File: src/rtl/riscv_pkg.sv
// Shared pipeline types: ALU op encoding, operand selects and the ID/EX register payload.
package riscv_pkg;

    localparam int unsigned XLEN     = 32;
    localparam int unsigned RADDR_W  = 5;
    localparam int unsigned ALU_OP_W = 4;

    localparam logic [ALU_OP_W-1:0] ALU_ADD  = 4'd0;
    localparam logic [ALU_OP_W-1:0] ALU_SUB  = 4'd1;
    localparam logic [ALU_OP_W-1:0] ALU_SLL  = 4'd2;
    localparam logic [ALU_OP_W-1:0] ALU_SLT  = 4'd3;
    localparam logic [ALU_OP_W-1:0] ALU_SLTU = 4'd4;
    localparam logic [ALU_OP_W-1:0] ALU_XOR  = 4'd5;
    localparam logic [ALU_OP_W-1:0] ALU_SRL  = 4'd6;
    localparam logic [ALU_OP_W-1:0] ALU_SRA  = 4'd7;
    localparam logic [ALU_OP_W-1:0] ALU_OR   = 4'd8;
    localparam logic [ALU_OP_W-1:0] ALU_AND  = 4'd9;
    localparam logic [ALU_OP_W-1:0] ALU_PASS = 4'd10;

    typedef enum logic {OPA_RS1 = 1'b0, OPA_PC  = 1'b1} opa_sel_e;
    typedef enum logic {OPB_RS2 = 1'b0, OPB_IMM = 1'b1} opb_sel_e;

    typedef struct packed {
        logic                valid;
        logic [XLEN-1:0]     pc;
        logic [RADDR_W-1:0]  rs1_addr;
        logic [RADDR_W-1:0]  rs2_addr;
        logic [RADDR_W-1:0]  rd_addr;
        logic [XLEN-1:0]     rs1_data;
        logic [XLEN-1:0]     rs2_data;
        logic [XLEN-1:0]     imm;
        logic [ALU_OP_W-1:0] alu_op;
        opa_sel_e            opa_sel;
        opb_sel_e            opb_sel;
        logic                rd_wren;
        logic                mem_rden;
    } id_ex_t;

endpackage

File: src/rtl/id_ex_stage_if.sv
// ID/EX stage bus: decoded ID fields, MEM/WB forwarding sources and EX-side outputs.
interface id_ex_stage_if;
    import riscv_pkg::*;

    logic                i_stall;
    logic                i_flush;
    logic                i_id_valid;
    logic [XLEN-1:0]     i_id_pc;
    logic [RADDR_W-1:0]  i_id_rs1_addr;
    logic [RADDR_W-1:0]  i_id_rs2_addr;
    logic [RADDR_W-1:0]  i_id_rd_addr;
    logic [XLEN-1:0]     i_id_rs1_data;
    logic [XLEN-1:0]     i_id_rs2_data;
    logic [XLEN-1:0]     i_id_imm;
    logic [ALU_OP_W-1:0] i_id_alu_op;
    logic                i_id_opa_sel;
    logic                i_id_opb_sel;
    logic                i_id_rd_wren;
    logic                i_id_mem_rden;
    logic [RADDR_W-1:0]  i_mem_rd_addr;
    logic                i_mem_rd_wren;
    logic [XLEN-1:0]     i_mem_data;
    logic [RADDR_W-1:0]  i_wb_rd_addr;
    logic                i_wb_rd_wren;
    logic [XLEN-1:0]     i_wb_data;

    logic [XLEN-1:0]     o_operand_a;
    logic [XLEN-1:0]     o_operand_b;
    logic [ALU_OP_W-1:0] o_alu_op;
    logic [XLEN-1:0]     o_store_data;
    logic                o_ex_valid;
    logic [XLEN-1:0]     o_ex_pc;
    logic [RADDR_W-1:0]  o_ex_rd_addr;
    logic                o_ex_rd_wren;
    logic                o_ex_mem_rden;
    logic                o_load_use_stall;

    modport master (
        output i_stall, i_flush, i_id_valid, i_id_pc, i_id_rs1_addr, i_id_rs2_addr, i_id_rd_addr,
               i_id_rs1_data, i_id_rs2_data, i_id_imm, i_id_alu_op, i_id_opa_sel, i_id_opb_sel,
               i_id_rd_wren, i_id_mem_rden, i_mem_rd_addr, i_mem_rd_wren, i_mem_data,
               i_wb_rd_addr, i_wb_rd_wren, i_wb_data,
        input  o_operand_a, o_operand_b, o_alu_op, o_store_data, o_ex_valid, o_ex_pc,
               o_ex_rd_addr, o_ex_rd_wren, o_ex_mem_rden, o_load_use_stall
    );

    modport slave (
        input  i_stall, i_flush, i_id_valid, i_id_pc, i_id_rs1_addr, i_id_rs2_addr, i_id_rd_addr,
               i_id_rs1_data, i_id_rs2_data, i_id_imm, i_id_alu_op, i_id_opa_sel, i_id_opb_sel,
               i_id_rd_wren, i_id_mem_rden, i_mem_rd_addr, i_mem_rd_wren, i_mem_data,
               i_wb_rd_addr, i_wb_rd_wren, i_wb_data,
        output o_operand_a, o_operand_b, o_alu_op, o_store_data, o_ex_valid, o_ex_pc,
               o_ex_rd_addr, o_ex_rd_wren, o_ex_mem_rden, o_load_use_stall
    );

endinterface

File: src/rtl/fwd_unit.sv
// Operand bypass select for one source register: MEM beats WB, x0 always reads zero.
module fwd_unit
    import riscv_pkg::*;
(
    input  logic [RADDR_W-1:0] src_addr,
    input  logic [XLEN-1:0]    src_data,
    input  logic [RADDR_W-1:0] mem_rd_addr,
    input  logic               mem_rd_wren,
    input  logic [XLEN-1:0]    mem_data,
    input  logic [RADDR_W-1:0] wb_rd_addr,
    input  logic               wb_rd_wren,
    input  logic [XLEN-1:0]    wb_data,
    output logic [XLEN-1:0]    fwd_data
);

    always_comb begin
        fwd_data = src_data;
        if (src_addr == '0) begin
            fwd_data = '0;
        end else if (mem_rd_wren && (mem_rd_addr == src_addr)) begin
            fwd_data = mem_data;
        end else if (wb_rd_wren && (wb_rd_addr == src_addr)) begin
            fwd_data = wb_data;
        end
    end

endmodule

File: src/rtl/id_ex_stage.sv
// ID/EX pipeline register with MEM/WB operand forwarding, load-use bubble insertion and
// stall-time refresh of held operands so a producer retiring during a freeze is not lost.
module id_ex_stage
    import riscv_pkg::*;
(
    input  logic         i_clk,
    input  logic         i_reset,
    id_ex_stage_if.slave bus
);

    id_ex_t          ex_q;
    id_ex_t          ex_d;
    logic [XLEN-1:0] fwd_rs1;
    logic [XLEN-1:0] fwd_rs2;
    logic            load_use;

    fwd_unit u_fwd_rs1 (
        .src_addr    (ex_q.rs1_addr),
        .src_data    (ex_q.rs1_data),
        .mem_rd_addr (bus.i_mem_rd_addr),
        .mem_rd_wren (bus.i_mem_rd_wren),
        .mem_data    (bus.i_mem_data),
        .wb_rd_addr  (bus.i_wb_rd_addr),
        .wb_rd_wren  (bus.i_wb_rd_wren),
        .wb_data     (bus.i_wb_data),
        .fwd_data    (fwd_rs1)
    );

    fwd_unit u_fwd_rs2 (
        .src_addr    (ex_q.rs2_addr),
        .src_data    (ex_q.rs2_data),
        .mem_rd_addr (bus.i_mem_rd_addr),
        .mem_rd_wren (bus.i_mem_rd_wren),
        .mem_data    (bus.i_mem_data),
        .wb_rd_addr  (bus.i_wb_rd_addr),
        .wb_rd_wren  (bus.i_wb_rd_wren),
        .wb_data     (bus.i_wb_data),
        .fwd_data    (fwd_rs2)
    );

    // Load in EX whose result ID needs now; a redirect makes the ID instruction moot.
    assign load_use = !bus.i_flush && ex_q.valid && ex_q.mem_rden && (ex_q.rd_addr != '0) &&
                      bus.i_id_valid && ((ex_q.rd_addr == bus.i_id_rs1_addr) ||
                                         (ex_q.rd_addr == bus.i_id_rs2_addr));

    // Next EX contents: flush > stall > load-use bubble > ID capture.
    always_comb begin
        ex_d = '0;
        if (bus.i_flush) begin
            ex_d = '0;
        end else if (bus.i_stall) begin
            ex_d          = ex_q;
            ex_d.rs1_data = fwd_rs1;
            ex_d.rs2_data = fwd_rs2;
        end else if (load_use || !bus.i_id_valid) begin
            ex_d = '0;
        end else begin
            ex_d.valid    = 1'b1;
            ex_d.pc       = bus.i_id_pc;
            ex_d.rs1_addr = bus.i_id_rs1_addr;
            ex_d.rs2_addr = bus.i_id_rs2_addr;
            ex_d.rd_addr  = bus.i_id_rd_addr;
            ex_d.rs1_data = bus.i_id_rs1_data;
            ex_d.rs2_data = bus.i_id_rs2_data;
            ex_d.imm      = bus.i_id_imm;
            ex_d.alu_op   = bus.i_id_alu_op;
            ex_d.opa_sel  = opa_sel_e'(bus.i_id_opa_sel);
            ex_d.opb_sel  = opb_sel_e'(bus.i_id_opb_sel);
            ex_d.rd_wren  = bus.i_id_rd_wren;
            ex_d.mem_rden = bus.i_id_mem_rden;
        end
    end

    always_ff @(posedge i_clk or posedge i_reset) begin
        if (i_reset) begin
            ex_q <= '0;
        end else begin
            ex_q <= ex_d;
        end
    end

    assign bus.o_operand_a      = (ex_q.opa_sel == OPA_PC)  ? ex_q.pc  : fwd_rs1;
    assign bus.o_operand_b      = (ex_q.opb_sel == OPB_IMM) ? ex_q.imm : fwd_rs2;
    assign bus.o_store_data     = fwd_rs2;
    assign bus.o_alu_op         = ex_q.alu_op;
    assign bus.o_ex_valid       = ex_q.valid;
    assign bus.o_ex_pc          = ex_q.pc;
    assign bus.o_ex_rd_addr     = ex_q.rd_addr;
    assign bus.o_ex_rd_wren     = ex_q.rd_wren;
    assign bus.o_ex_mem_rden    = ex_q.mem_rden;
    assign bus.o_load_use_stall = load_use;

endmodule
File: src/flat_wrapper.sv
// flat-port wrapper written by rule: the top's interface ports become plain ports
module id_ex_stage_flat import riscv_pkg::*;
  (i_clk, i_reset, bus_i_stall, bus_i_flush, bus_i_id_valid, bus_i_id_pc, bus_i_id_rs1_addr, bus_i_id_rs2_addr, bus_i_id_rd_addr, bus_i_id_rs1_data, bus_i_id_rs2_data, bus_i_id_imm, bus_i_id_alu_op, bus_i_id_opa_sel, bus_i_id_opb_sel, bus_i_id_rd_wren, bus_i_id_mem_rden, bus_i_mem_rd_addr, bus_i_mem_rd_wren, bus_i_mem_data, bus_i_wb_rd_addr, bus_i_wb_rd_wren, bus_i_wb_data, bus_o_operand_a, bus_o_operand_b, bus_o_alu_op, bus_o_store_data, bus_o_ex_valid, bus_o_ex_pc, bus_o_ex_rd_addr, bus_o_ex_rd_wren, bus_o_ex_mem_rden, bus_o_load_use_stall);
  id_ex_stage_if bus_i ();
  input  logic i_clk;
  input  logic i_reset;
  input wire logic [$bits(bus_i.i_stall)-1:0] bus_i_stall;
  input wire logic [$bits(bus_i.i_flush)-1:0] bus_i_flush;
  input wire logic [$bits(bus_i.i_id_valid)-1:0] bus_i_id_valid;
  input wire logic [$bits(bus_i.i_id_pc)-1:0] bus_i_id_pc;
  input wire logic [$bits(bus_i.i_id_rs1_addr)-1:0] bus_i_id_rs1_addr;
  input wire logic [$bits(bus_i.i_id_rs2_addr)-1:0] bus_i_id_rs2_addr;
  input wire logic [$bits(bus_i.i_id_rd_addr)-1:0] bus_i_id_rd_addr;
  input wire logic [$bits(bus_i.i_id_rs1_data)-1:0] bus_i_id_rs1_data;
  input wire logic [$bits(bus_i.i_id_rs2_data)-1:0] bus_i_id_rs2_data;
  input wire logic [$bits(bus_i.i_id_imm)-1:0] bus_i_id_imm;
  input wire logic [$bits(bus_i.i_id_alu_op)-1:0] bus_i_id_alu_op;
  input wire logic [$bits(bus_i.i_id_opa_sel)-1:0] bus_i_id_opa_sel;
  input wire logic [$bits(bus_i.i_id_opb_sel)-1:0] bus_i_id_opb_sel;
  input wire logic [$bits(bus_i.i_id_rd_wren)-1:0] bus_i_id_rd_wren;
  input wire logic [$bits(bus_i.i_id_mem_rden)-1:0] bus_i_id_mem_rden;
  input wire logic [$bits(bus_i.i_mem_rd_addr)-1:0] bus_i_mem_rd_addr;
  input wire logic [$bits(bus_i.i_mem_rd_wren)-1:0] bus_i_mem_rd_wren;
  input wire logic [$bits(bus_i.i_mem_data)-1:0] bus_i_mem_data;
  input wire logic [$bits(bus_i.i_wb_rd_addr)-1:0] bus_i_wb_rd_addr;
  input wire logic [$bits(bus_i.i_wb_rd_wren)-1:0] bus_i_wb_rd_wren;
  input wire logic [$bits(bus_i.i_wb_data)-1:0] bus_i_wb_data;
  output wire logic [$bits(bus_i.o_operand_a)-1:0] bus_o_operand_a;
  output wire logic [$bits(bus_i.o_operand_b)-1:0] bus_o_operand_b;
  output wire logic [$bits(bus_i.o_alu_op)-1:0] bus_o_alu_op;
  output wire logic [$bits(bus_i.o_store_data)-1:0] bus_o_store_data;
  output wire logic [$bits(bus_i.o_ex_valid)-1:0] bus_o_ex_valid;
  output wire logic [$bits(bus_i.o_ex_pc)-1:0] bus_o_ex_pc;
  output wire logic [$bits(bus_i.o_ex_rd_addr)-1:0] bus_o_ex_rd_addr;
  output wire logic [$bits(bus_i.o_ex_rd_wren)-1:0] bus_o_ex_rd_wren;
  output wire logic [$bits(bus_i.o_ex_mem_rden)-1:0] bus_o_ex_mem_rden;
  output wire logic [$bits(bus_i.o_load_use_stall)-1:0] bus_o_load_use_stall;
  assign bus_i.i_stall = bus_i_stall;
  assign bus_i.i_flush = bus_i_flush;
  assign bus_i.i_id_valid = bus_i_id_valid;
  assign bus_i.i_id_pc = bus_i_id_pc;
  assign bus_i.i_id_rs1_addr = bus_i_id_rs1_addr;
  assign bus_i.i_id_rs2_addr = bus_i_id_rs2_addr;
  assign bus_i.i_id_rd_addr = bus_i_id_rd_addr;
  assign bus_i.i_id_rs1_data = bus_i_id_rs1_data;
  assign bus_i.i_id_rs2_data = bus_i_id_rs2_data;
  assign bus_i.i_id_imm = bus_i_id_imm;
  assign bus_i.i_id_alu_op = bus_i_id_alu_op;
  assign bus_i.i_id_opa_sel = bus_i_id_opa_sel;
  assign bus_i.i_id_opb_sel = bus_i_id_opb_sel;
  assign bus_i.i_id_rd_wren = bus_i_id_rd_wren;
  assign bus_i.i_id_mem_rden = bus_i_id_mem_rden;
  assign bus_i.i_mem_rd_addr = bus_i_mem_rd_addr;
  assign bus_i.i_mem_rd_wren = bus_i_mem_rd_wren;
  assign bus_i.i_mem_data = bus_i_mem_data;
  assign bus_i.i_wb_rd_addr = bus_i_wb_rd_addr;
  assign bus_i.i_wb_rd_wren = bus_i_wb_rd_wren;
  assign bus_i.i_wb_data = bus_i_wb_data;
  assign bus_o_operand_a = bus_i.o_operand_a;
  assign bus_o_operand_b = bus_i.o_operand_b;
  assign bus_o_alu_op = bus_i.o_alu_op;
  assign bus_o_store_data = bus_i.o_store_data;
  assign bus_o_ex_valid = bus_i.o_ex_valid;
  assign bus_o_ex_pc = bus_i.o_ex_pc;
  assign bus_o_ex_rd_addr = bus_i.o_ex_rd_addr;
  assign bus_o_ex_rd_wren = bus_i.o_ex_rd_wren;
  assign bus_o_ex_mem_rden = bus_i.o_ex_mem_rden;
  assign bus_o_load_use_stall = bus_i.o_load_use_stall;
  id_ex_stage u_core (.i_clk(i_clk), .i_reset(i_reset), .bus(bus_i));
endmodule
File: config.mk
export PLATFORM = asap7
export DESIGN_NAME = id_ex_stage_flat
export DESIGN_NICKNAME = d
export VERILOG_FILES = /design/src/rtl/riscv_pkg.sv /design/src/rtl/id_ex_stage_if.sv /design/src/rtl/fwd_unit.sv /design/src/rtl/id_ex_stage.sv /design/src/flat_wrapper.sv
export SDC_FILE = /design/constraint.sdc
export NUM_CORES = 1
export LEC_CHECK = 0
export ABC_AREA = 1
export CORE_AREA = 1 1 19.4 19.6
export CORNER = WC
export CTS_CLUSTER_DIAMETER = 15
export DETAILED_ROUTE_END_ITERATION = 10
export DIE_AREA = 0 0 20.4 20.6
export DONT_BUFFER_PORTS = 1
export HOLD_SLACK_MARGIN = 12.0
export PLACE_DENSITY = 0.69
export SLEW_MARGIN = 20
export SYNTH_ARGS = -nofsm -noshare
export SYNTH_HDL_FRONTEND = slang
export SYNTH_SLANG_ARGS = --single-unit
File: constraint.sdc
# times in ps, capacitances in fF
create_clock -name i_clk -period 1250 [get_ports i_clk]
set_clock_uncertainty 10 [all_clocks]
set_input_delay 125 -clock i_clk [delete_from_list [all_inputs] [get_ports i_clk]]
set_output_delay 125 -clock i_clk [all_outputs]
set_load 5 [all_outputs]
==> results of run 1 <==
## area by class of cell
class                   instances  area, sq um
flip-flops and latches        152         57.6
fillers                      1704          141
clock buffers                  25         4.45
well taps                     136         3.97
clock inverters                 6        0.452
inverters                     300         13.2
repair buffers                273         23.3
multi-input cells             753         86.2
tie cells                     152         6.65
## sequential cells by signal, indices dropped and copies added, names as in the netlist
name	cells
u_core.bus.o_ex_valid	1
u_core.ex_q	108
u_core.bus.o_alu_op	4
u_core.bus.o_ex_mem_rden	1
u_core.bus.o_ex_pc	32
u_core.bus.o_ex_rd_addr	5
u_core.bus.o_ex_rd_wren	1
## worst max-delay path, stage by stage, from the launching register on
cell and delay [ps]:
DFFASRHQNx1 106, XNOR2x2 66, NOR2x1 25, AND2x2 67, BUFx2 137, AOI21x1 41
OAI21x1 45, AOI21x1 45
## where the power goes
group	internal, W	switching, W	leakage [nW]	total (W)
sequential	0.0000731	0.00000204	290	0.0000755
combinational	0.0000270	0.0000521	1870	0.0000809
clock	0.0000580	0.0000440	96.1	0.000102
## cells by family after synthesis
group / after synthesis
XOR/XNOR: 27
AND/OR/NAND/NOR: 282
AO/OA/AOI/OAI: 444
other: 1
buffers and inverters: 429
flip-flops: 152
## per-stage QoR
stage,std cells,worst slack [ps]
after global routing,1797,420
after CTS,1781,439
after floorplan,1486,388
final,1797,446
after global placement,1520,540
after detailed placement,1522,572
## repair_timing
item,CTS,global route
hold endpoints to repair,196,3
gates resized for setup,0,0
hold buffers,228,3
## placed cells by master, fill, tap and decap left out, types with 2 or more instances in the layout
| master | synthesis | routed |
|---|---|---|
| AND5x1 | 2 | 2 |
| XNOR2x2 | 10 | 10 |
| DFFASRHQNx1 | 152 | 152 |
| BUFx10 | 0 | 21 |
| BUFx4f | 0 | 2 |
| INVx4 | 0 | 3 |
| NOR2x1 | 78 | 78 |
| AOI21x1 | 160 | 160 |
| BUFx12f | 0 | 2 |
| AND2x2 | 35 | 35 |
| BUFx3 | 13 | 12 |
| NAND2x1 | 82 | 82 |
| OAI21x1 | 281 | 281 |
| NAND3x1 | 72 | 72 |
| TIEHIx1 | 1 | 152 |
| BUFx2 | 114 | 245 |
| INVx1 | 299 | 297 |
| BUFx5 | 0 | 5 |
| AOI22x1 | 2 | 2 |
| INVx3 | 0 | 5 |
| BUFx16f | 0 | 9 |
| OR2x2 | 12 | 12 |
| XOR2x2 | 17 | 17 |
## worst max-delay path by stage
| stage | to | slack (ps) |
|---|---|---|
| floorplan | u_core.bus.o_alu_op[0]$_DFFE_PP0P_ | 388 |
| finish | bus_o_operand_a[23] | 446 |
| CTS | bus_o_operand_a[24] | 439 |
| global placement | bus_o_operand_a[10] | 540 |
| detailed placement | bus_o_operand_a[24] | 572 |
| global route | bus_o_operand_a[16] | 420 |
## metal layers
| metal | vias to the layer above | share of wire, % |
|---|---|---|
| M5 | 2 | 7.1 |
| M6 | 0 | 0 |
| M4 | 268 | 13 |
| M7 | - | 0 |
| M2 | 6883 | 32 |
| M1 | 4587 | - |
| M3 | 1002 | 47 |
==> qor.yml, run 1 <==
core_area_sq_um: 337
worst_ep_arrival_time_ps: 669
viasPerCell: 7.09
cap_violations: 0
synth_top_cell_by_area: "DFFASRHQNx1"
start_util_pct: 49.4
cts_setup_buffers: 0
synth_xor_area_share_pct: 2.60
post-route-min-period_ps: 804
power_density_nw_per_um2: 1320
fmax_mhz: 1240
yosys-top-cells-count: "INVx1, OAI21x1, AOI21x1"
ys_types: 20
synth_ff_type: "DFFASRHQNx1"
cts_tree: "done"
hold_start: "bus_i_id_imm[11]"
yosysTopAreaCellShare_pct: 34.6
fin_util_pct: 58.1
synth-async-reset-ratio_pct: 100
start_kind: "flop"
status: "completed"
drt-initial-drc-count: 168
grt_pass1_vias: 12300
reg2reg_to: "u_core.bus.o_ex_pc[1]$_DFFE_PP0P_"
dr_wl_m4_um: 603
ys_seq_elements: 152
rsz0062_at_grt: "false"
dieArea_sq_um: 420
routed_wirelength_um: 4480
avgSynthCellArea_sq_um: 0.125
drv_slew: 0
max_slew_margin_pct: 20.6
die_y_um: 20.6
gp_congestion: 0.583
worstSetupPathType: "flop to output pin"
worstMarginPinSlew_ps: 254
rows: 68
whs_path_depth: 3
post_dp_cell_area_sq_um: 170
yosysMostFrequentCell: "INVx1"
cts_buffer_depth: 2
hold_viol: 0
grtUsagem4_pct: 5.48
rr_startpoint: "u_core.bus.o_ex_rd_addr[2]$_DFFE_PP0P_"
cts-htree-levels: 4
die_w_um: 20.4
yosys.area_share.simple_pct: 18.0
holdCritPathClass: "input port to flop"
design_area_sq_um: 196
drive_gt1_share_pct: 22.9
numCtsBuffers: 17
setup_tns_ps: 0
endpoint_kind: "output pin"
hold_path_end: "u_core.ex_q[19]$_DFFE_PP0P_"
reg2reg_slack_ps: 580
grt_use_m2_pct: 27.2
vias: 12700
dp_hpwl_um: 3180
ios: 373
synthTopCellsByArea: "DFFASRHQNx1, OAI21x1, AOI21x1, INVx1, NAND3x1"
wire_per_inst_um: 2.49
port_buffers: 0
setup_viol: 0
power_w: 0.000258
dr.pass1.iters: 4
root_buffer: "BUFx4"
clkTransAtPathRegs_ps: 25
wl_m2_um: 1450
synth-adder-area-share_pct: 0
netlist_instances: 1335
num-nets-final: 1881
ir_drop_mv: 0.696
area_growth_pct: 17.5
use_m3_pct: 25.1
wl_m3_um: 2110
overflow: 0
min_period_over_period_pct: 64.4
final_antenna_net_count: 0
synth_compound_area_share_pct: 31.1
clkLatencyLatePin_ps: 127
required_ps: 1115
synth_comb_area_leader: "compound AO/OA/AOI/OAI gates"
grt_busiest_layer: "M2"
power_leakage_nw: 2250
worstPathMaxFanout: 24
grt_pass1_wl_um: 6770
r2r_cells: 10
cts_sinks: 152
grtUsageTotal_pct: 12.9
drc: 0
yosysWarningCount: 1
whs_ps: 20.1
grt_max_degree: 70
crit_start: "u_core.ex_q[118]$_DFFE_PP0P_"
yosysSeqAreaShare_pct: 34.6
syn_area_sq_um: 167
antenna_cells: 0
(Power assumes the default switching activity.)
==> run 2, diff against run 1 <==
- PLACE_DENSITY: 0.69 -> 0.71
- clock period: 1250 -> 650 ps (I/O delays scaled with it)
==> qor.yml, run 2 (same netlist as run 1, synthesis figures left out) <==
status: "complete, but fails checks"
violations: "negative setup slack"
setup_ws_ps: -7.54
dieArea_sq_um: 420
reg2reg_to: "u_core.ex_q[85]$_DFF_PP0_"
start_kind: "flop"
holdCritPathClass: "input port to flop"
ir_drop_mv: 1.63
grt_pass1_vias: 12700
overflow: 0
wl_m3_um: 2660
min_period_over_period_pct: 101
drc: 0
worstMarginPinSlew_ps: 243
hold_path_end: "u_core.ex_q[71]$_DFF_PP0_"
num-nets-final: 2338
antenna_cells: 0
post-route-min-period_ps: 658
start_util_pct: 49.4
rsz0062_at_grt: "true"
cap_violations: 0
reg2reg_slack_ps: 62
r2r_cells: 11
routed_wirelength_um: 5160
final_antenna_net_count: 0
core_area_sq_um: 337
final_common_cell: "BUFx2"
power_leakage_nw: 2940
critical_path.cell_chain: "XNOR2x2 > NOR2x1 > NAND3x1 > BUFx12 > AND2x2 > OAI21x1 > AOI21x1"
endpoint_kind: "output pin"
fmax_mhz: 1520
clkTransAtPathRegs_ps: 25
hold_viol: 0
dr.pass1.iters: 4
setup_viol: 7
cts_sinks: 152
root_buffer: "BUFx4"
top_register: "u_core.ex_q"
grt_pass1_wl_um: 6890
wl_m2_um: 1520
drt-initial-drc-count: 282
worstSetupPathType: "flop to output pin"
clkLatencyLatePin_ps: 127
cts_buffer_depth: 2
viasPerCell: 6.76
power_w: 0.000532
dp_hpwl_um: 3130
die_w_um: 20.4
worst_path_largest_cell_delay_ps: 106
grtUsageTotal_pct: 13.1
drive_gt1_share_pct: 41.2
cp_slowest_cell: "DFFASRHQNx1"
grt_max_degree: 78
port_buffers: 0
worst_ep_arrival_time_ps: 583
required_ps: 575
largest_reg_flops: 108
whs_path_depth: 5
area_growth_pct: 37.4
worstPathMaxFanout: 64
vias: 15300
crit_family: "flip-flops"
power_density_nw_per_um2: 2330
hold_start: "bus_i_id_rs2_data[31]"
numCtsBuffers: 17
whs_ps: 14.9
gp_congestion: 0.577
drv_slew: 0
ios: 373
wire_per_inst_um: 2.29
max_slew_margin_pct: 24.0
critical_path_buf_inv_count: 1
rr_startpoint: "u_core.bus.o_ex_rd_addr[2]$_DFFE_PP0P_"
cts-htree-levels: 4
cts_tree: "done"
dr_wl_m4_um: 684
mostFrequentLayoutCells: "BUFx2, OAI21x1, INVx1"
die_y_um: 20.6
rows: 68
run 2: cell count changes in the layout (fill, tap and decap cells not counted), moves of 9 or more:
cell / delta
BUFx2: +458
INVx1: -34
INVx2: +34
BUFx6f: +10
BUFx16f: -9
BUFx3: -9
run 2: layout make-up:
cell class / instances / area [sq um]
well taps: 136 / 3.97
clock buffers: 24 / 4.58
repair buffers: 730 / 55.3
tie cells: 152 / 6.65
fillers: 1430 / 108
clock inverters: 8 / 0.700
multi-input cells: 753 / 86.3
flip-flops and latches: 152 / 57.6
inverters: 300 / 13.7
run 2: worst max-delay path by stage:
stage / slack [ps] / from / endpoint / cells past startpoint
CTS: 1 / u_core.ex_q[110]$_DFFE_PP0P_ / bus_o_operand_b[13] / 7
global placement: 108 / u_core.ex_q[113]$_DFFE_PP0P_ / bus_o_store_data[10] / 8
global route: -22 / u_core.ex_q[110]$_DFFE_PP0P_ / bus_o_operand_b[17] / 7
floorplan: 157 / u_core.ex_q[116]$_DFFE_PP0P_ / bus_o_operand_a[10] / 8
detailed placement: 105 / u_core.ex_q[113]$_DFFE_PP0P_ / bus_o_store_data[10] / 8
finish: -8 / u_core.ex_q[110]$_DFFE_PP0P_ / bus_o_operand_b[13] / 7
run 2: layer usage:
metal | track usage (%) | up-vias | share of wire (%)
M1 | - | 5502 | -
M2 | 26.8 | 8099 | 30
M3 | 26.2 | 1387 | 51
M4 | 5.40 | 267 | 13
M5 | 6.27 | 0 | 5.8
M6 | 0 | 0 | 0
M7 | 0 | - | 0
run 2: tightest hold or removal path, delay by kind of cell:
kind	cells	cell delay (ps)
compound gates	1	10
buf+inv	3	80
simple gates	1	19
run 2: repair_timing:
action	in CTS	in global routing
resized for setup	22	53
pin swaps	0	11
setup buffers	2	10
hold endpoints to repair	226	226
endpoints found under the setup margin	97	84
gates cloned	0	2
hold buffers	312	377
run 2: through the flow:
step                util (%)  instance area (sq um)  cells  TNS, ps  setup WS, ps
floorplan                  -                    173   1486        0           157
global placement        50.6                    171   1520        0           108
detailed placement      50.6                    171   1520        0           105
CTS                     59.1                    199   1866        0          1.03
global route            67.9                    229   2255     -388         -22.4
finish                  67.9                    229   2255    -28.3         -7.54
run 2: report_power, final:
group          total, W  leakage [nW]  switching [W]  internal, W
Clock          0.000207           104      0.0000887     0.000118
Combinational  0.000181          2550       0.000109    0.0000692
Sequential     0.000145           290     0.00000389     0.000141
==> run 3, diff against run 2 <==
- RECOVER_POWER: default -> 100
==> qor.yml, run 3 (same netlist as run 1, synthesis figures left out) <==
status: "complete, but fails checks"
violations: "max-slew violations, negative setup slack"
hold_viol: 0
dr_wl_m4_um: 668
wl_m3_um: 2670
dp_cells: 1520
worst_path_largest_cell_delay_ps: 106
place_ws_ps: 105
gp_congestion: 0.577
start_util_pct: 49.4
grt_pass1_wl_um: 6890
vias: 15300
wire_per_inst_um: 2.30
viasPerCell: 6.80
die_y_um: 20.6
endpoint_kind: "output pin"
fin_util_pct: 67.8
setup_tns_ps: -8.78
dp_hpwl_um: 3130
setup_ws_ps: -3.20
hold_start: "bus_i_id_rs2_data[31]"
grtUsageTotal_pct: 13.1
setup_viol: 5
drv_slew: 220
power_density_nw_per_um2: 2330
drive_gt1_share_pct: 41.2
power_leakage_nw: 2930
cts_buffer_depth: 2
finalNonFillerCells: 2255
cts-htree-levels: 4
cts_sinks: 152
top_register: "u_core.ex_q"
crit_start: "u_core.ex_q[110]$_DFFE_PP0P_"
wl_m2_um: 1550
cap_violations: 0
fillerInstances: 1434
overflow: 0
cp_slowest_cell: "DFFASRHQNx1"
worst_ep_arrival_time_ps: 578
grt_pass1_vias: 12700
drc: 0
drt-initial-drc-count: 281
clkTransAtPathRegs_ps: 25
fmax_mhz: 1530
holdCritPathClass: "input port to flop"
post-route-min-period_ps: 653
die_w_um: 20.4
worstSetupPathType: "flop to output pin"
final_antenna_net_count: 0
routed_wirelength_um: 5180
numCtsBuffers: 17
mostFrequentLayoutCells: "BUFx2, OAI21x1, INVx1"
worstMarginPinSlew_ps: 529
critical_path.cell_chain: "XNOR2x2 > NOR2x1 > NAND3x1 > BUFx12 > AND2x2 > OAI21x1 > AOI21x1"
ios: 373
worstPathMaxFanout: 64
rows: 68
cts_tree: "done"
grt_max_degree: 78
num-nets-final: 2338
final_common_cell: "BUFx2"
area_growth_pct: 37.1
largest_reg_flops: 108
clkLatencyLatePin_ps: 127
antenna_cells: 0
core_area_sq_um: 337
max_slew_margin_pct: -65.2
dieArea_sq_um: 420
dr.pass1.iters: 4
required_ps: 575
port_buffers: 0
root_buffer: "BUFx4"
min_period_over_period_pct: 100
rsz0062_at_grt: "true"
start_kind: "flop"
rr_startpoint: "u_core.bus.o_ex_rd_addr[2]$_DFFE_PP0P_"
ir_drop_mv: 1.64
[run 3: cell types whose count changed in the layout (fill, tap and decap cells not counted)]
cell,delta
BUFx5,-2
INVx1,+1
INVx6,-1
BUFx6f,-2
BUFx2,+5
BUFx8,-1
[run 3: final cells by class]
| type | count | area, sq um | area share [%] |
|---|---|---|---|
| sequential | 152 | 57.6 | 25.2 |
| tap | 136 | 3.97 | 1.74 |
| tie | 152 | 6.65 | 2.91 |
| clock buffer | 24 | 4.58 | 2.00 |
| inverter | 300 | 13.7 | 5.98 |
| timing repair buffer | 730 | 55.0 | 24.1 |
| clock inverter | 8 | 0.700 | 0.306 |
| multi-input combinational | 753 | 86.3 | 37.8 |
[run 3: metal layers]
metal,share of wire [%],track usage [%]
M5,5.7,6.27
M4,13,5.40
M6,0,0
M7,0,0
M2,30,26.8
M3,51,26.2
[run 3: final timing paths]
kind	end	slack, ps	cells after the start
setup reg to reg	u_core.ex_q[85]$_DFF_PP0_	21	11
setup / recovery	bus_o_operand_b[17]	-3	7
hold reg to reg	u_core.bus.o_ex_valid$_DFFE_PP0P_	75	1
max in group asynchronous	u_core.bus.o_ex_rd_addr[3]$_DFFE_PP0P_	318	5
hold / removal	u_core.ex_q[71]$_DFF_PP0_	14	5
min in group asynchronous	u_core.ex_q[71]$_DFF_PP0_	93	5
[run 3: through the flow]
step | total power, W | instance area (sq um) | hold WS [ps]
global route | 0.000548 | 229 | 7.39
finish | 0.000533 | 229 | 14.1
floorplan | 0.000264 | 173 | 59.1
detailed placement | 0.000275 | 171 | 60.5
global placement | 0.000274 | 171 | 59.8
CTS | 0.000503 | 199 | -71.3
[run 3: power breakdown]
| group | switching (W) | total [W] | internal (W) |
|---|---|---|---|
| sequential | 0.00000389 | 0.000145 | 0.000141 |
| clock | 0.0000890 | 0.000207 | 0.000118 |
| combinational | 0.000109 | 0.000181 | 0.0000692 |
| total | 0.000202 | 0.000533 | 0.000328 |
[run 3: critical path: cells and delay by family (launching register included)]
family / cells / cell delay [ps]
and+or+nand+nor: 3 / 99
AOI/OAI and AO/OA: 2 / 89
xor gates and xnor gates: 1 / 67
DFF: 1 / 106
buffers and inverters: 1 / 56
[run 3: timing repair]
item | in CTS | in global routing
setup buffers | 2 | 10
gates resized for setup | 22 | 53
hold buffers | 312 | 377
pin swaps | 0 | 11
setup endpoints to repair | 97 | 84
cloned | 0 | 2
endpoints found under the hold margin | 226 | 226
